### src/rtl/contention_ctl.sv
// contention_ctl: stretches the CPU clock while the screen fetcher owns video RAM.
// Latency: clkcpu, stall and vid_slot are registered, one clk14 behind their inputs.
// Backpressure: a contended request inside a fetch window holds clkcpu high in whole T-states.
//
// Ports:
//   clk14, rst_n            14 MHz master clock, asynchronous active-low reset
//   hc0, vc                 screen timing counters (hc = hc0[9:1], hc0[1] = CPU clock phase)
//   a15, a14, a0            CPU address bits used for contention decode
//   n_mreq, n_iorq, n_rfsh  Z80 strobes, active-low
//   rambank                 bank paged at 0xC000
//   cont_en                 contention enable
//   clkcpu                  CPU clock output
//   stall                   high while the CPU clock is frozen
//   vid_slot                registered screen-fetch window flag
module contention_ctl #(
    parameter int V_AREA       = 192,
    parameter int H_AREA       = 256,
    parameter int CONT_ADVANCE = 0
) (
    input  logic       clk14,
    input  logic       rst_n,
    input  logic [9:0] hc0,
    input  logic [8:0] vc,
    input  logic       a15,
    input  logic       a14,
    input  logic       a0,
    input  logic       n_mreq,
    input  logic       n_iorq,
    input  logic       n_rfsh,
    input  logic [2:0] rambank,
    input  logic       cont_en,
    output logic       clkcpu,
    output logic       stall,
    output logic       vid_slot
);

    localparam logic [8:0] V_AREA_L  = 9'(V_AREA);
    localparam logic [8:0] H_AREA_L  = 9'(H_AREA);
    localparam logic [8:0] ADVANCE_L = 9'(CONT_ADVANCE);

    typedef enum logic [1:0] {
        RUN    = 2'd0,
        STALL  = 2'd1,
        SERVED = 2'd2
    } state_t;

    state_t     state_q, state_d;
    logic       clkcpu_q, clkcpu_d;
    logic       stall_q, stall_d;
    logic       vid_slot_q;

    logic [8:0] hc;
    logic [8:0] hc_a;
    logic       win;
    logic       addr_cont;
    logic       req;
    logic       dp;

    // Only the bank parity marks a contended page; the pixel LSB of hc0
    // carries no timing information at this granularity.
    logic       unused_bits;
    assign unused_bits = ^{rambank[2:1], hc0[0]};

    assign hc   = hc0[9:1];
    assign hc_a = hc + ADVANCE_L;  // 9-bit wrap is intentional

    // Fetcher owns the first 12 pixels of every 16-pixel group on active area.
    assign win = (vc < V_AREA_L) && (hc_a < H_AREA_L) && (hc_a[3:0] < 4'd12);

    // Bank 5 at 0x4000, odd banks at 0xC000.
    assign addr_cont = (~a15 & a14) | (a15 & a14 & rambank[0]);

    assign req = cont_en & n_rfsh & ((~n_mreq & addr_cont) | (~n_iorq & ~a0));

    // Last clk14 of the high CPU phase: the decision made here lands on the
    // edge just before clkcpu would otherwise fall.
    assign dp = (hc0[1:0] == 2'b11);

    // State register
    always_ff @(posedge clk14 or negedge rst_n) begin
        if (!rst_n) begin
            state_q    <= RUN;
            clkcpu_q   <= 1'b0;
            stall_q    <= 1'b0;
            vid_slot_q <= 1'b0;
        end else begin
            state_q    <= state_d;
            clkcpu_q   <= clkcpu_d;
            stall_q    <= stall_d;
            vid_slot_q <= win;
        end
    end

    // Next-state logic
    always_comb begin
        state_d = state_q;
        case (state_q)
            RUN: begin
                if (dp && req) begin
                    state_d = win ? STALL : SERVED;
                end
            end
            STALL: begin
                // A dropped request does not end the stall; losing the enable
                // does, but still only on a T-state boundary.
                if (dp && (!win || !cont_en)) begin
                    state_d = SERVED;
                end
            end
            SERVED: begin
                // Stay here until the access ends so it is stretched only once.
                if (n_mreq && n_iorq) begin
                    state_d = RUN;
                end
            end
            default: state_d = RUN;
        endcase
    end

    // Output logic: in STALL the clock is pinned high; elsewhere it tracks the
    // free-running phase, so release keeps the original CPU clock phase.
    always_comb begin
        clkcpu_d = hc0[1];
        stall_d  = 1'b0;
        if (state_q == STALL) begin
            clkcpu_d = 1'b1;
            stall_d  = 1'b1;
        end
    end

    assign clkcpu   = clkcpu_q;
    assign stall    = stall_q;
    assign vid_slot = vid_slot_q;

endmodule

### config.mk
export PLATFORM = asap7
export DESIGN_NAME = contention_ctl
export DESIGN_NICKNAME = d
export VERILOG_FILES = /design/src/rtl/contention_ctl.sv
export SDC_FILE = /design/constraint.sdc
export NUM_CORES = 1
export LEC_CHECK = 0
export ABC_AREA = 1
export BUFFER_PORTS_ARGS = -buffer_cell BUFx2_ASAP7_75t_R
export CORE_AREA = 1 1 5.1 5.3
export CORNER = WC
export CTS_BUF_LIST = BUFx2_ASAP7_75t_R
export CTS_CLUSTER_DIAMETER = 15
export DETAILED_ROUTE_END_ITERATION = 7
export DIE_AREA = 0 0 6.1 6.3
export PLACE_DENSITY = 0.72
export SLEW_MARGIN = 20
export SYNTH_ARGS = -nofsm -noshare
export SYNTH_HDL_FRONTEND = slang
export SYNTH_SLANG_ARGS = --single-unit
### constraint.sdc
# times in ps, capacitances in fF
create_clock -name clk14 -period 310 [get_ports clk14]
set_input_delay 93 -clock clk14 [delete_from_list [all_inputs] [get_ports clk14]]
set_output_delay 93 -clock clk14 [all_outputs]
set_load 1 [all_outputs]
### asap7_excerpts/config.mk
# From asap7/config.mk (excerpt)
# The design's config.mk overrides what is set with ?=.
export DONT_USE_CELLS          = *x1p*_ASAP7* *xp*_ASAP7*
export DONT_USE_CELLS          += SDF* ICG*
export IO_PLACER_H             ?= M4
export IO_PLACER_V             ?= M5
export MIN_ROUTING_LAYER       ?= M2
export MIN_CLK_ROUTING_LAYER   ?= M4
export MAX_ROUTING_LAYER       ?= M7
### asap7_excerpts/tech.lef
# From asap7/lef/asap7_tech_1x_201209.lef (excerpt)
LAYER M2
  TYPE ROUTING ;
  DIRECTION HORIZONTAL ;
  WIDTH 0.018 ;
  PITCH 0.045 0.036 ;
END M2
LAYER M3
  TYPE ROUTING ;
  DIRECTION VERTICAL ;
  PITCH 0.036 ;
  WIDTH 0.018 ;
END M3
LAYER M4
  TYPE ROUTING ;
  DIRECTION HORIZONTAL ;
  PITCH 0.048 ;
  WIDTH 0.024 ;
END M4
LAYER M5
  TYPE ROUTING ;
  DIRECTION VERTICAL ;
  PITCH 0.048 ;
  WIDTH 0.024 ;
END M5
LAYER M6
  TYPE ROUTING ;
  DIRECTION HORIZONTAL ;
  PITCH 0.064 ;
  WIDTH 0.032 ;
END M6
LAYER M7
  TYPE ROUTING ;
  DIRECTION VERTICAL ;
  PITCH 0.064 ;
  WIDTH 0.032 ;
  TYPE ROUTING ;
  DIRECTION VERTICAL ;
END M7
# From asap7/lef/asap7sc7p5t_28_R_1x_220121a.lef (excerpt)
SITE asap7sc7p5t
  CLASS CORE ;
  SIZE 0.054 BY 0.270 ;
END asap7sc7p5t
### asap7_excerpts/setRC.tcl
# From asap7/setRC.tcl (excerpt)
# Resistance in kohm and capacitance in fF, per um of wire. Final timing uses extracted values instead.
set_layer_rc -layer M2 -resistance 4.62311E-02 -capacitance 1.84542E-01
set_layer_rc -layer M3 -resistance 3.63251E-02 -capacitance 1.53955E-01
set_layer_rc -layer M4 -resistance 2.03083E-02 -capacitance 1.89434E-01
set_layer_rc -layer M5 -resistance 1.93005E-02 -capacitance 1.71593E-01
set_layer_rc -layer M6 -resistance 1.18619E-02 -capacitance 1.76146E-01
set_layer_rc -layer M7 -resistance 1.25311E-02 -capacitance 1.47030E-01
set_wire_rc -signal -resistance 3.23151E-02 -capacitance 1.73323E-01
set_wire_rc -clock -resistance 5.13971E-02 -capacitance 1.44549E-01
### asap7_excerpts/cells.lib
/* An excerpt, not the whole library; the values are those that the flow read. It holds, for a
   selection of cell families, the type with the most instances after synthesis of run 1. It also
   covers part of the worst setup path after synthesis of run 1. Delay tables are given for some
   arcs of that path. Of an arc's conditions, only those that set its delay on the path are kept.
   The other tables are samples, cut to their first index points. All files have the units and
   conditions of the first. Everything else is left out. */
/* asap7/lib/NLDM/asap7sc7p5t_INVBUF_RVT_SS_nldm_220122.lib.gz */
library (asap7sc7p5t_INVBUF_RVT_SS_nldm_211120) {
  delay_model : table_lookup;
  capacitive_load_unit (1,ff);
  leakage_power_unit : "1pW";
  time_unit : "1ps";
  voltage_unit : "1V";
  nom_temperature : 100;
  nom_voltage : 0.63;
  operating_conditions (PVT_0P63V_100C) {
    process : 1;
    temperature : 100;
    voltage : 0.63;
  }
  cell (INVx1_ASAP7_75t_R) {
    area : 0.04374;
    leakage_power () {
      value : 707.158;
    }
    pin (Y) {
      direction : output;
      function : "!A";
    }
    pin (A) {
      direction : input;
      capacitance : 0.578766;
    }
  }
}
/* asap7/lib/NLDM/asap7sc7p5t_OA_RVT_SS_nldm_211120.lib.gz */
library (asap7sc7p5t_OA_RVT_SS_nldm_211120) {
  lu_table_template (delay_template_7x7_x1) {
    variable_1 : input_net_transition;
    variable_2 : total_output_net_capacitance;
  }
  cell (OAI21x1_ASAP7_75t_R) {
    area : 0.11664;
    pin (Y) {
      direction : output;
      function : "(!A1 * !A2) + (!B)";
      timing () {
        related_pin : "B";
        timing_sense : negative_unate;
        timing_type : combinational;
        when : "(!A1 * A2)";
        cell_rise (delay_template_7x7_x1) {
          index_1 ("5, 10, 20, 40, 80, 160, 320");
          index_2 ("0.72, 1.44, 2.88, 5.76, 11.52, 23.04, 46.08");
          values ( \
            "8.19309, 10.6471, 15.4318, 24.8415, 43.4322, 80.3532, 154.138", \
            "10.0021, 12.4443, 17.2734, 26.6699, 45.2691, 82.1106, 155.905", \
            "13.127, 16.0985, 20.9088, 30.3401, 48.9148, 85.7386, 159.617", \
            "17.3281, 21.4782, 27.9025, 37.7898, 56.5249, 93.3597, 166.807", \
            "22.5273, 28.4069, 37.5461, 51.2348, 71.7405, 108.416, 181.954", \
            "29.4795, 37.3772, 49.853, 68.9782, 97.3954, 139.059, 212.137", \
            "37.8437, 48.1842, 65.2948, 91.8773, 131.752, 189.849, 273.82" \
          );
        }
      }
    }
    pin (A1) {
      direction : input;
      capacitance : 1.02824;
    }
    pin (A2) {
      direction : input;
      capacitance : 0.874367;
    }
    pin (B) {
      direction : input;
      capacitance : 1.16756;
    }
  }
}
/* asap7/lib/NLDM/asap7sc7p5t_SEQ_RVT_SS_nldm_220123.lib */
library (asap7sc7p5t_SEQ_RVT_SS_nldm_220123) {
  power_lut_template (passive_power_template_7x1) {
    variable_1 : input_transition_time;
  }
  cell (DFFASRHQNx1_ASAP7_75t_R) {
    area : 0.37908;
    leakage_power () {
      value : 4004.39;
    }
    pin (QN) {
      direction : output;
      function : "IQN";
    }
    pin (CLK) {
      direction : input;
      capacitance : 0.433982;
      internal_power () {
        when : "(!D * !RESETN * !SETN * !QN)";
        rise_power (passive_power_template_7x1) {
          index_1 ("5, 10, 20");
          values ( \
            "0.212268, 0.210696, 0.208206" \
          );
        }
      }
    }
    pin (D) {
      direction : input;
      capacitance : 0.527811;
    }
    pin (RESETN) {
      direction : input;
      capacitance : 0.704025;
    }
    pin (SETN) {
      direction : input;
      capacitance : 1.02641;
    }
    ff (IQN,IQNN) {
      clear : "!SETN";
      clocked_on : "CLK";
      next_state : "!D";
      preset : "!RESETN";
    }
  }
}
/* asap7/lib/NLDM/asap7sc7p5t_SIMPLE_RVT_SS_nldm_211120.lib.gz */
library (asap7sc7p5t_SIMPLE_RVT_SS_nldm_211120) {
  lu_table_template (delay_template_7x7_x1) {
    variable_1 : input_net_transition;
    variable_2 : total_output_net_capacitance;
  }
  cell (NAND2x1_ASAP7_75t_R) {
    area : 0.08748;
    leakage_power () {
      value : 1019.9;
    }
    pin (Y) {
      direction : output;
      function : "(!A) + (!B)";
    }
    pin (A) {
      direction : input;
      capacitance : 0.924899;
    }
    pin (B) {
      direction : input;
      capacitance : 0.924444;
    }
  }
  cell (NOR3x1_ASAP7_75t_R) {
    area : 0.16038;
    pin (Y) {
      direction : output;
      function : "(!A * !B * !C)";
      timing () {
        related_pin : "B";
        timing_sense : negative_unate;
        timing_type : combinational;
        cell_fall (delay_template_7x7_x1) {
          index_1 ("5, 10, 20, 40, 80, 160, 320");
          index_2 ("0.72, 1.44, 2.88, 5.76, 11.52, 23.04, 46.08");
          values ( \
            "14.367, 18.0384, 25.2198, 39.2766, 67.3111, 123.048, 234.597", \
            "15.9995, 19.7316, 26.9154, 40.9856, 68.9479, 124.771, 236.282", \
            "19.6017, 23.2629, 30.4807, 44.7168, 72.6991, 128.522, 239.86", \
            "26.3265, 30.6084, 38.2149, 52.3979, 80.2559, 136.139, 247.342", \
            "36.0938, 42.0527, 51.9829, 67.6754, 95.5569, 151.123, 262.358", \
            "50.4826, 58.5274, 71.9754, 93.5565, 126.854, 182.256, 293.29", \
            "72.2316, 83.1161, 101.362, 131.093, 176.276, 244.768, 356.81" \
          );
        }
      }
    }
    pin (A) {
      direction : input;
      capacitance : 1.23665;
    }
    pin (B) {
      direction : input;
      capacitance : 1.19875;
    }
    pin (C) {
      direction : input;
      capacitance : 1.15363;
    }
  }
}
==> Use of the excerpt's cells after synthesis of run 1 <==
{ "synth_cell_usage": {"columns": ["cell", "n", "total_area_um2"], "rows": [
  ["INVx1", 10, 0.437],
  ["NAND2x1", 8, 0.700],
  ["DFFASRHQNx1", 5, 1.895],
  ["OAI21x1", 4, 0.467],
  ["NOR3x1", 2, 0.321],
  ["types not in the excerpt (10)", 19, 2.172],
  ["total", 48, 5.992]
]} }

==> Cell delays on the worst setup path before layout of run 1 <==
Ideal clock, no wire load.
{ "synth_launch": {"path_kind": "register to register", "launch_clk_at_ps": 0.0} }
{ "synth_arcs": {"columns": ["cell", "pins", "edge_in_out", "input_transition_ps", "fanout", "load_cap_fF", "arc_delay_ps", "out_arrival_ps"], "rows": [
  ["DFFASRHQNx1", "CLK to QN", "rise to fall", 0.0, 4, 4.15, 111.1, 111.1],
  ["NAND2x1", "A to Y", "fall to rise", 71.9, 2, 2.12, 47.2, 158.3],
  ["NOR3x1", "B to Y", "rise to fall", 54.0, 1, 1.03, 31.8, 190.1],
  ["AOI21x1", "A1 to Y", "fall to rise", 29.7, 2, 1.99, 28.6, 218.8],
  ["NAND2x1", "B to Y", "rise to fall", 44.3, 1, 1.17, 21.4, 240.2],
  ["OAI21x1", "B to Y", "fall to rise", 23.7, 1, 0.53, 13.1, 253.3]
]} }
{ "synth_path_end": {"t_arrival_ps": 253.3, "required_time_ps": 273.5, "path_slack_ps": 20.2} }

==> reports/results.tsv, run 1 <==
stage	metric	value	unit
cells_and_area	synthesis-to-finish area growth	49.2	%
clock_network	H-tree levels	1	
sta	slew margin rel.	68.1	%
detailed_routing	WL M4	11	um
detailed_routing	first drt pass iteration count	2	
global_route	pin count of the biggest net entering global routing	6	
yosys	Syn Inst Count	48	
worst_setup_path	Worst R2R End	state_q[1]	
sta	fmax	3450	MHz
cells_and_area	fill count	103	
cells_and_area	Multi-input gate area	3.48	um2
placement	port buffer count	20	
detailed_routing	WL M2	24	um
clock_network	clock-pin slew on the worst setup and hold paths	19	ps
yosys	post-synthesis register bit count	5	
detailed_routing	via count	452	
sta	Min Hold Slack	33.6	ps
yosys	Avg Synthesized Cell Area	0.125	um2
worst_setup_path	crit-path cells	NAND2x1 -> NOR3x1 -> AOI21x1 -> NAND2x1 -> OAI21x1	
clock_network	hold bufs inserted after CTS	0	
detailed_routing	Routed WL	94	um
worst_setup_path	Worst Path Max Fanout	4	
floorplanning	Die H	6.30	um
global_route	first-pass GRT wire length	186	um
worst_setup_path	CP bufs+invs	0	
worst_setup_path	worst-case reg-to-reg path depth	5	
cells_and_area	share of cells above drive strength 1	44.9	%
worst_hold_path	Hold Crit Class	input port to asynchronous set/reset pin	
run_status	status	completed	
placement	dpl hpwl	91	um
worst_setup_path	CP max stage cell	DFFASRHQNx1	
cells_and_area	register area	1.90	um2
sta	minimum clock period	290	ps
detailed_routing	# DRC	0	
sta	endpoints failing setup	0	
yosys	Synthesis Warnings	1	
clock_network	latest clock arrival within the worst-skew pair	52	ps
yosys	Post-Syn Area	5.99	um2
detailed_routing	vias per cell	4.19	
worst_setup_path	Worst setup EP type	flop	
detailed_routing	wire per inst	0.870	um
detailed_routing	Final ANT Viol Nets	0	
sta	setup TNS	0	ps
yosys	post-synthesis sequential area ratio	31.6	%
floorplanning	num ports	34	
worst_setup_path	CP max stage delay	114	ps
worst_setup_path	CP Class	flop to flop	
global_route	vias in the first global route	550	
power	VDD IR max	2.39	mV
floorplanning	# rows	15	
cells_and_area	# diodes	0	
floorplanning	Die ar.	38.4	um2
sta	clock skew	3.17	ps
sta	Worst Max-Slew Pin Slew	102	ps
floorplanning	core area	16.4	um2
worst_setup_path	CP Data Arrival Time	313	ps
worst_setup_path	Critical Path Source Type	flop	
detailed_routing	initial DRC count	8	
worst_setup_path	critical path required time	333	ps
sta	Tcrit/Tclk final	93.5	%
power	pwr/cell area	6180	nW/um2
floorplanning	Die X	6.10	um
clock_network	CTS tree	done	
worst_setup_path	worst reg2reg startpoint	state_q[1]	
sta	Final Max Tran Viols	0	
floorplanning	Initial Util	36.5	%
worst_setup_path	CP most frequent cell	NAND2x1	
yosys	Yosys cell types	15	
worst_setup_path	delay-heaviest family, CP	flip-flops	
flow_run	Max Cap Viol	0	
detailed_routing	M3 wire length	45	um
power	Tot Pwr	0.0552	mW
sta	final hold violation count	0	
worst_setup_path	flop2flop setup slack	20	ps
clock_network	Bufs on Longest Clock Path	2	
clock_network	TritonCTS Buffers	3	
global_route	gr ovfl total	0	
cells_and_area	Layout Nets	110	
clock_network	root buffer cell	BUFx2	
global_route	GRT Overall Usage	3.79	%
sta	RSZ-0062 raised after global routing	no	
clock_network	Clock Sinks	5	
placement	Routability Congestion	0.457	
power	Pleak	83.0	nW
-- synth_stat cells --
cell type | instances | area (um2)
DFFASRHQNx1 | 5 | 1.90
AOI21x1 | 5 | 0.583
NAND2x2 | 2 | 0.292
INVx2 | 1 | 0.0583
NOR2x2 | 3 | 0.437
INVx3 | 1 | 0.0729
NAND2x1 | 8 | 0.700
INVx1 | 10 | 0.437
NAND3x1 | 1 | 0.160
AND2x6 | 1 | 0.175
NOR3x1 | 2 | 0.321
OR2x2 | 1 | 0.0875
OAI21x1 | 4 | 0.467
TIEHIx1 | 1 | 0.0437
NOR2x1 | 3 | 0.262
-- how the worst max path moves through the flow --
stage               start         end  slack [ps]  cells past startpoint
6_report       state_q[1]  state_q[1]          20                      5
5_1_grt        state_q[1]  state_q[1]           7                      5
3_3_place_gp   state_q[1]  state_q[1]          12                      5
3_5_place_dp       hc0[1]  state_q[1]          11                      6
4_1_cts        state_q[1]  state_q[1]          12                      5
2_1_floorplan  state_q[1]  state_q[1]          20                      5
-- through the flow --
step	setup WS, ps	utilization (%)	area (um2)	instances
floorplan	20.2	-	6.17	52
global placement	11.5	52.3	8.57	103
detailed placement	11.0	52.3	8.57	103
CTS	12.4	54.0	8.86	107
global route	6.69	54.5	8.94	108
finish	20.0	54.5	8.94	108
-- registers in the layout, indices dropped and copies added (netlist names) --
register,count
clkcpu,1
stall,1
state_q,2
vid_slot,1
-- area by class of cell --
cell class | instances | area share [%]
clock buffer | 4 | 3.26
inverter | 12 | 6.36
multi-input combinational | 30 | 39.0
sequential | 5 | 21.2
tap | 30 | 9.79
tie | 5 | 2.45
timing repair buffer | 22 | 17.9
-- report_power, final --
| group | total, mW | switching (mW) | leakage (nW) | internal (mW) |
|---|---|---|---|---|
| clock | 0.0158 | 0.00580 | 3.77 | 0.0100 |
| combinational | 0.0236 | 0.0132 | 68.8 | 0.0103 |
| sequential | 0.0158 | 0.00242 | 10.4 | 0.0134 |
-- timing repair --
item,4_1_cts,5_1_grt
resized for setup,0,0
setup buffers,0,1
endpoints found under the setup margin,0,1
-- cells by family after synthesis --
family | Yosys count | share of synthesized area [%]
buf+inv | 12 | 9.49
flops | 5 | 31.6
simple gates | 21 | 40.6
other cells | 1 | 0.730
compound gates | 9 | 17.5
-- layout by cell type, fill, tap and decap left out --
master       instances
BUFx2               26
INVx1               10
NAND2x1              8
AOI21x1              5
DFFASRHQNx1          5
TIEHIx1              5
OAI21x1              4
NOR2x2               3
NOR2x1               3
NAND2x2              2
NOR3x1               2
AND2x6               1
INVx2                1
OR2x2                1
NAND3x1              1
INVx3                1
-- metal layers --
metal / vias up / share of wire [%] / track usage, %
M4: 13 / 12 / 2.18
M2: 217 / 26 / 6.08
M1: 197 / - / -
M5: 0 / 13 / 3.37
M3: 25 / 48 / 7.16
M7: - / 0 / 0
M6: 0 / 0 / 0
Note: power is estimated with default switching activity, not from simulation.
==> run 2, diff against run 1 <==
--- a/config.mk
+++ b/config.mk
@@ -13,6 +13,7 @@
 export CTS_CLUSTER_DIAMETER = 15
 export DETAILED_ROUTE_END_ITERATION = 7
 export DIE_AREA = 0 0 6.1 6.3
+export MAX_ROUTING_LAYER = M5
 export PLACE_DENSITY = 0.72
 export SLEW_MARGIN = 20
 export SYNTH_ARGS = -nofsm -noshare
==> reports/results.tsv, run 2 (same netlist as run 1, synthesis figures left out) <==
stage	metric	value	unit
flow_run	Max Cap Viol	0	
worst_hold_path	Hold Crit Class	input port to asynchronous set/reset pin	
detailed_routing	wire per inst	0.870	um
sta	fmax	3450	MHz
run_status	status	completed	
worst_setup_path	CP Class	flop to flop	
clock_network	root buffer cell	BUFx2	
clock_network	TritonCTS Buffers	3	
floorplanning	core area	16.4	um2
detailed_routing	Final ANT Viol Nets	0	
detailed_routing	via count	454	
floorplanning	Die X	6.10	um
cells_and_area	Largest register FFs	2	
power	Tot Pwr	0.0552	mW
sta	clock skew	3.13	ps
worst_setup_path	Worst setup EP type	flop	
global_route	first-pass GRT wire length	190	um
worst_setup_path	Worst Path Max Fanout	4	
worst_setup_path	critical path required time	333	ps
cells_and_area	Layout Nets	110	
detailed_routing	initial DRC count	8	
sta	RSZ-0062 raised after global routing	no	
detailed_routing	Routed WL	94	um
detailed_routing	# DRC	0	
sta	endpoints failing setup	0	
floorplanning	Initial Util	36.5	%
cells_and_area	Largest Register	state_q	
detailed_routing	vias per cell	4.20	
clock_network	hold bufs inserted after CTS	0	
floorplanning	Die H	6.30	um
floorplanning	num ports	34	
cells_and_area	most common cell after layout, fill and taps aside	BUFx2	
placement	Placed Area	8.57	um2
global_route	vias in the first global route	538	
sta	slew margin rel.	68.0	%
clock_network	latest clock arrival within the worst-skew pair	52	ps
global_route	pin count of the biggest net entering global routing	6	
sta	Final Max Tran Viols	0	
sta	setup TNS	0	ps
cells_and_area	share of cells above drive strength 1	44.9	%
placement	port buffer count	20	
detailed_routing	first drt pass iteration count	2	
cells_and_area	design area	8.94	um2
cells_and_area	synthesis-to-finish area growth	49.2	%
clock_network	clock-pin slew on the worst setup and hold paths	19	ps
cells_and_area	# diodes	0	
cells_and_area	fill count	103	
power	pwr/cell area	6180	nW/um2
power	Pleak	83.0	nW
clock_network	# resized after CTS	0	
global_route	GRT Overall Usage	4.94	%
clock_network	CTS tree	done	
cells_and_area	commonest cells after routing, fill and taps aside	BUFx2, INVx1, NAND2x1	
clock_network	H-tree levels	1	
sta	Worst Max-Slew Pin Slew	102	ps
placement	dpl hpwl	91	um
floorplanning	# rows	15	
clock_network	Clock Sinks	5	
worst_setup_path	CP Data Arrival Time	313	ps
sta	minimum clock period	290	ps
placement	Routability Congestion	0.472	
worst_setup_path	Critical Path Source Type	flop	
power	VDD IR max	2.39	mV
clock_network	Bufs on Longest Clock Path	2	
sta	Tcrit/Tclk final	93.5	%
floorplanning	Die ar.	38.4	um2
sta	final hold violation count	0	
global_route	gr ovfl total	0	
run 2: worst paths after layout:
path	startpoint	to	slack (ps)	cells after the start
max	state_q[1]	state_q[1]	20	5
min	rst_n	state_q[1]	34	1
max reg2reg	state_q[1]	state_q[1]	20	5
min reg2reg	state_q[0]	stall	129	1
max in group asynchronous	rst_n	clkcpu	261	1
min in group clk14	hc0[1]	clkcpu	80	2
run 2: power by group:
part / internal, mW / switching (mW) / leakage [nW]
registers: 0.0134 / 0.00242 / 10.4
clock network: 0.0100 / 0.00581 / 3.77
logic: 0.0103 / 0.0132 / 68.8
run 2: through the flow:
stage | worst slack [ps] | std cells | hold slack (ps) | util, %
after floorplan | 20.2 | 52 | 64.8 | -
after global placement | 11.5 | 103 | 89.9 | 52.3
after detailed placement | 11.0 | 103 | 90.2 | 52.3
after CTS | 12.3 | 107 | 33.6 | 54.0
after global routing | 6.69 | 108 | 32.3 | 54.5
final | 20.0 | 108 | 33.7 | 54.5
run 2: what timing repair did:
action | in CTS | in global routing
endpoints found under the setup margin | 0 | 1
setup buffers | 0 | 1
endpoints found under the hold margin | 0 | 0
run 2: critical path, stage by stage, from the launching register on:
cell	delay, ps
DFFASRHQNx1	114
NAND2x1	47
NOR3x1	32
AOI21x1	31
NAND2x1	23
OAI21x1	14
run 2: area by class of cell:
class                   instances  area [um2]  area share, %
repair buffers                 22        1.60           17.9
inverters                      12       0.569           6.36
flip-flops and latches          5        1.90           21.2
well taps                      30       0.875           9.79
multi-input cells              30        3.48           39.0
clock buffers                   4       0.292           3.26
tie cells                       5       0.219           2.45
run 2: metal layers:
layer / vias to the layer above / routed length, um / global-route usage [%]
M1: 197 / - / -
M2: 219 / 28 / 6.91
M3: 25 / 48 / 7.65
M4: 13 / 7 / 1.26
M5: 0 / 10 / 2.72
M6: 0 / 0 / -
M7: - / 0 / -
==> run 3, diff against run 2 <==
--- a/config.mk
+++ b/config.mk
@@ -7,12 +7,12 @@
 export LEC_CHECK = 0
 export ABC_AREA = 1
 export BUFFER_PORTS_ARGS = -buffer_cell BUFx2_ASAP7_75t_R
-export CORE_AREA = 1 1 5.1 5.3
+export CORE_AREA = 1.5 1.5 5.6 5.8
 export CORNER = WC
 export CTS_BUF_LIST = BUFx2_ASAP7_75t_R
 export CTS_CLUSTER_DIAMETER = 15
 export DETAILED_ROUTE_END_ITERATION = 7
-export DIE_AREA = 0 0 6.1 6.3
+export DIE_AREA = 0 0 7.1 7.3
 export MAX_ROUTING_LAYER = M5
 export PLACE_DENSITY = 0.72
 export SLEW_MARGIN = 20
==> reports/results.tsv, run 3 (same netlist as run 1, synthesis figures left out) <==
stage	metric	value	unit
sta	setup TNS	0	ps
floorplanning	Die H	7.30	um
flow_run	Max Cap Viol	0	
power	Clock power frac	28.4	%
power	sequential group share of total power	28.9	%
clock_network	H-tree levels	1	
power	Pint	0.0338	mW
sta	RSZ-0062 raised after global routing	no	
worst_setup_path	critical path required time	331	ps
worst_setup_path	Worst setup EP type	flop	
worst_setup_path	CP Data Arrival Time	311	ps
floorplanning	Die X	7.10	um
detailed_routing	vias per cell	4.08	
sta	final hold violation count	0	
clock_network	Clock Sinks	5	
power	VDD IR max	2.31	mV
worst_setup_path	CP endpoint	state_q[1]	
worst_setup_path	Worst R2R End	state_q[1]	
sta	fmax	3450	MHz
clock_network	Bufs on Longest Clock Path	2	
sta	clock skew	2.58	ps
cells_and_area	Largest Register	state_q	
detailed_routing	first drt pass iteration count	2	
worst_hold_path	Hold Crit Class	input port to asynchronous set/reset pin	
power	combinational power share	42.7	%
cells_and_area	share of cells above drive strength 1	44.9	%
sta	minimum clock period	290	ps
floorplanning	core area	16.4	um2
worst_setup_path	delay-heaviest family, CP	flip-flops	
worst_setup_path	CP bufs+invs	0	
clock_network	CTS tree	done	
worst_setup_path	critical path startpoint	state_q[1]	
power	Pleak	83.0	nW
sta	Worst Max-Slew Pin Slew	101	ps
floorplanning	Die ar.	51.8	um2
detailed_routing	Final ANT Viol Nets	0	
global_route	GRT Overall Usage	3.40	%
detailed_routing	initial DRC count	1	
worst_setup_path	CP max stage delay	114	ps
worst_setup_path	worst-case reg-to-reg path depth	5	
placement	port buffer count	20	
worst_setup_path	CP most frequent cell	NAND2x1	
worst_setup_path	CP Class	flop to flop	
cells_and_area	Layout Nets	110	
sta	Final Max Tran Viols	0	
floorplanning	Initial Util	36.5	%
cells_and_area	Largest register FFs	2	
sta	Tcrit/Tclk final	93.5	%
power	switch share	38.3	%
global_route	gr ovfl total	0	
run_status	status	completed	
worst_setup_path	flop2flop setup slack	20	ps
cells_and_area	commonest cells after routing, fill and taps aside	BUFx2, INVx1, NAND2x1	
worst_setup_path	Stages on worst setup path	5	
detailed_routing	Routed WL	98	um
worst_setup_path	Worst Path Max Fanout	4	
worst_setup_path	Critical Path Source Type	flop	
worst_setup_path	CP max stage cell	DFFASRHQNx1	
placement	dpl hpwl	98.9	um
global_route	pin count of the biggest net entering global routing	6	
detailed_routing	wire per inst	0.907	um
cells_and_area	# diodes	0	
cells_and_area	fill count	103	
clock_network	latest clock arrival within the worst-skew pair	51	ps
global_route	vias in the first global route	487	
clock_network	root buffer cell	BUFx2	
worst_setup_path	crit-path cells	NAND2x1 -> NOR3x1 -> AOI21x1 -> NAND2x1 -> OAI21x1	
global_route	first-pass GRT wire length	174	um
clock_network	clock-pin slew on the worst setup and hold paths	18	ps
sta	slew margin rel.	68.3	%
detailed_routing	via count	441	
worst_setup_path	worst reg2reg startpoint	state_q[1]	
cells_and_area	most common cell after layout, fill and taps aside	BUFx2	
power	pwr/cell area	6140	nW/um2
sta	endpoints failing setup	0	
clock_network	TritonCTS Buffers	3	
detailed_routing	# DRC	0	
floorplanning	# rows	15	
clock_network	hold bufs inserted after CTS	0	
cells_and_area	synthesis-to-finish area growth	49.2	%
placement	Routability Congestion	0.501	
power	Psw	0.0210	mW
floorplanning	num ports	34	
cells_and_area	fin util	54.5	%
## run 3: cell counts in the layout (fill, tap and decap cells not counted)
Identical to the previous run, type by type.
## run 3: layer usage
metal | share of wire, % | routed length [um] | vias up | track usage (%)
M3 | 45 | 44 | 23 | 5.04
M7 | 0 | 0 | - | -
M6 | 0 | 0 | 0 | -
M2 | 34 | 33 | 210 | 4.29
M1 | - | - | 197 | -
M5 | 11 | 11 | 0 | 2.29
M4 | 8.2 | 8 | 11 | 1.30
## run 3: worst min-delay path by stage
stage,start,cells past startpoint,end
floorplan,rst_n,0,clkcpu
global placement,rst_n,1,state_q[1]
detailed placement,rst_n,1,state_q[1]
CTS,rst_n,1,clkcpu
global route,rst_n,1,state_q[0]
finish,rst_n,1,state_q[1]
## run 3: area by class of cell
| type | count | area, um2 | area share [%] |
|---|---|---|---|
| Multi-Input combinational cell | 30 | 3.48 | 39.0 |
| Sequential cell | 5 | 1.90 | 21.2 |
| Timing Repair Buffer | 22 | 1.60 | 17.9 |
| Tap cell | 30 | 0.875 | 9.79 |
| Inverter | 12 | 0.569 | 6.36 |
| Clock buffer | 4 | 0.292 | 3.26 |
| Tie cell | 5 | 0.219 | 2.45 |
## run 3: stage by stage
stage          std cells  area, um2  worst slack, ps  hold WS [ps]  total power [mW]
2_1_floorplan         52       6.17             20.2          64.8            0.0313
3_3_place_gp         103       8.57             11.2          89.9            0.0381
3_5_place_dp         103       8.57             9.92          89.9            0.0384
4_1_cts              107       8.86             10.3          35.2            0.0539
5_1_grt              108       8.94             6.75          32.9            0.0574
6_report             108       8.94             20.0          34.7            0.0548
## run 3: what timing repair did
action / 4_1_cts / 5_1_grt
resized for setup: 0 / 0
setup buffers: 0 / 1
endpoints found under the setup margin: 0 / 1
## run 3: power groups by stage
| stage | Combinational (mW) | Sequential, mW | Clock, mW |
|---|---|---|---|
| after floorplan | 0.0149 | 0.0164 | 0 |
| after global placement | 0.0216 | 0.0165 | 0 |
| after detailed placement | 0.0219 | 0.0165 | 0 |
| after CTS | 0.0219 | 0.0163 | 0.0156 |
| after global routing | 0.0249 | 0.0160 | 0.0165 |
| final | 0.0234 | 0.0159 | 0.0156 |
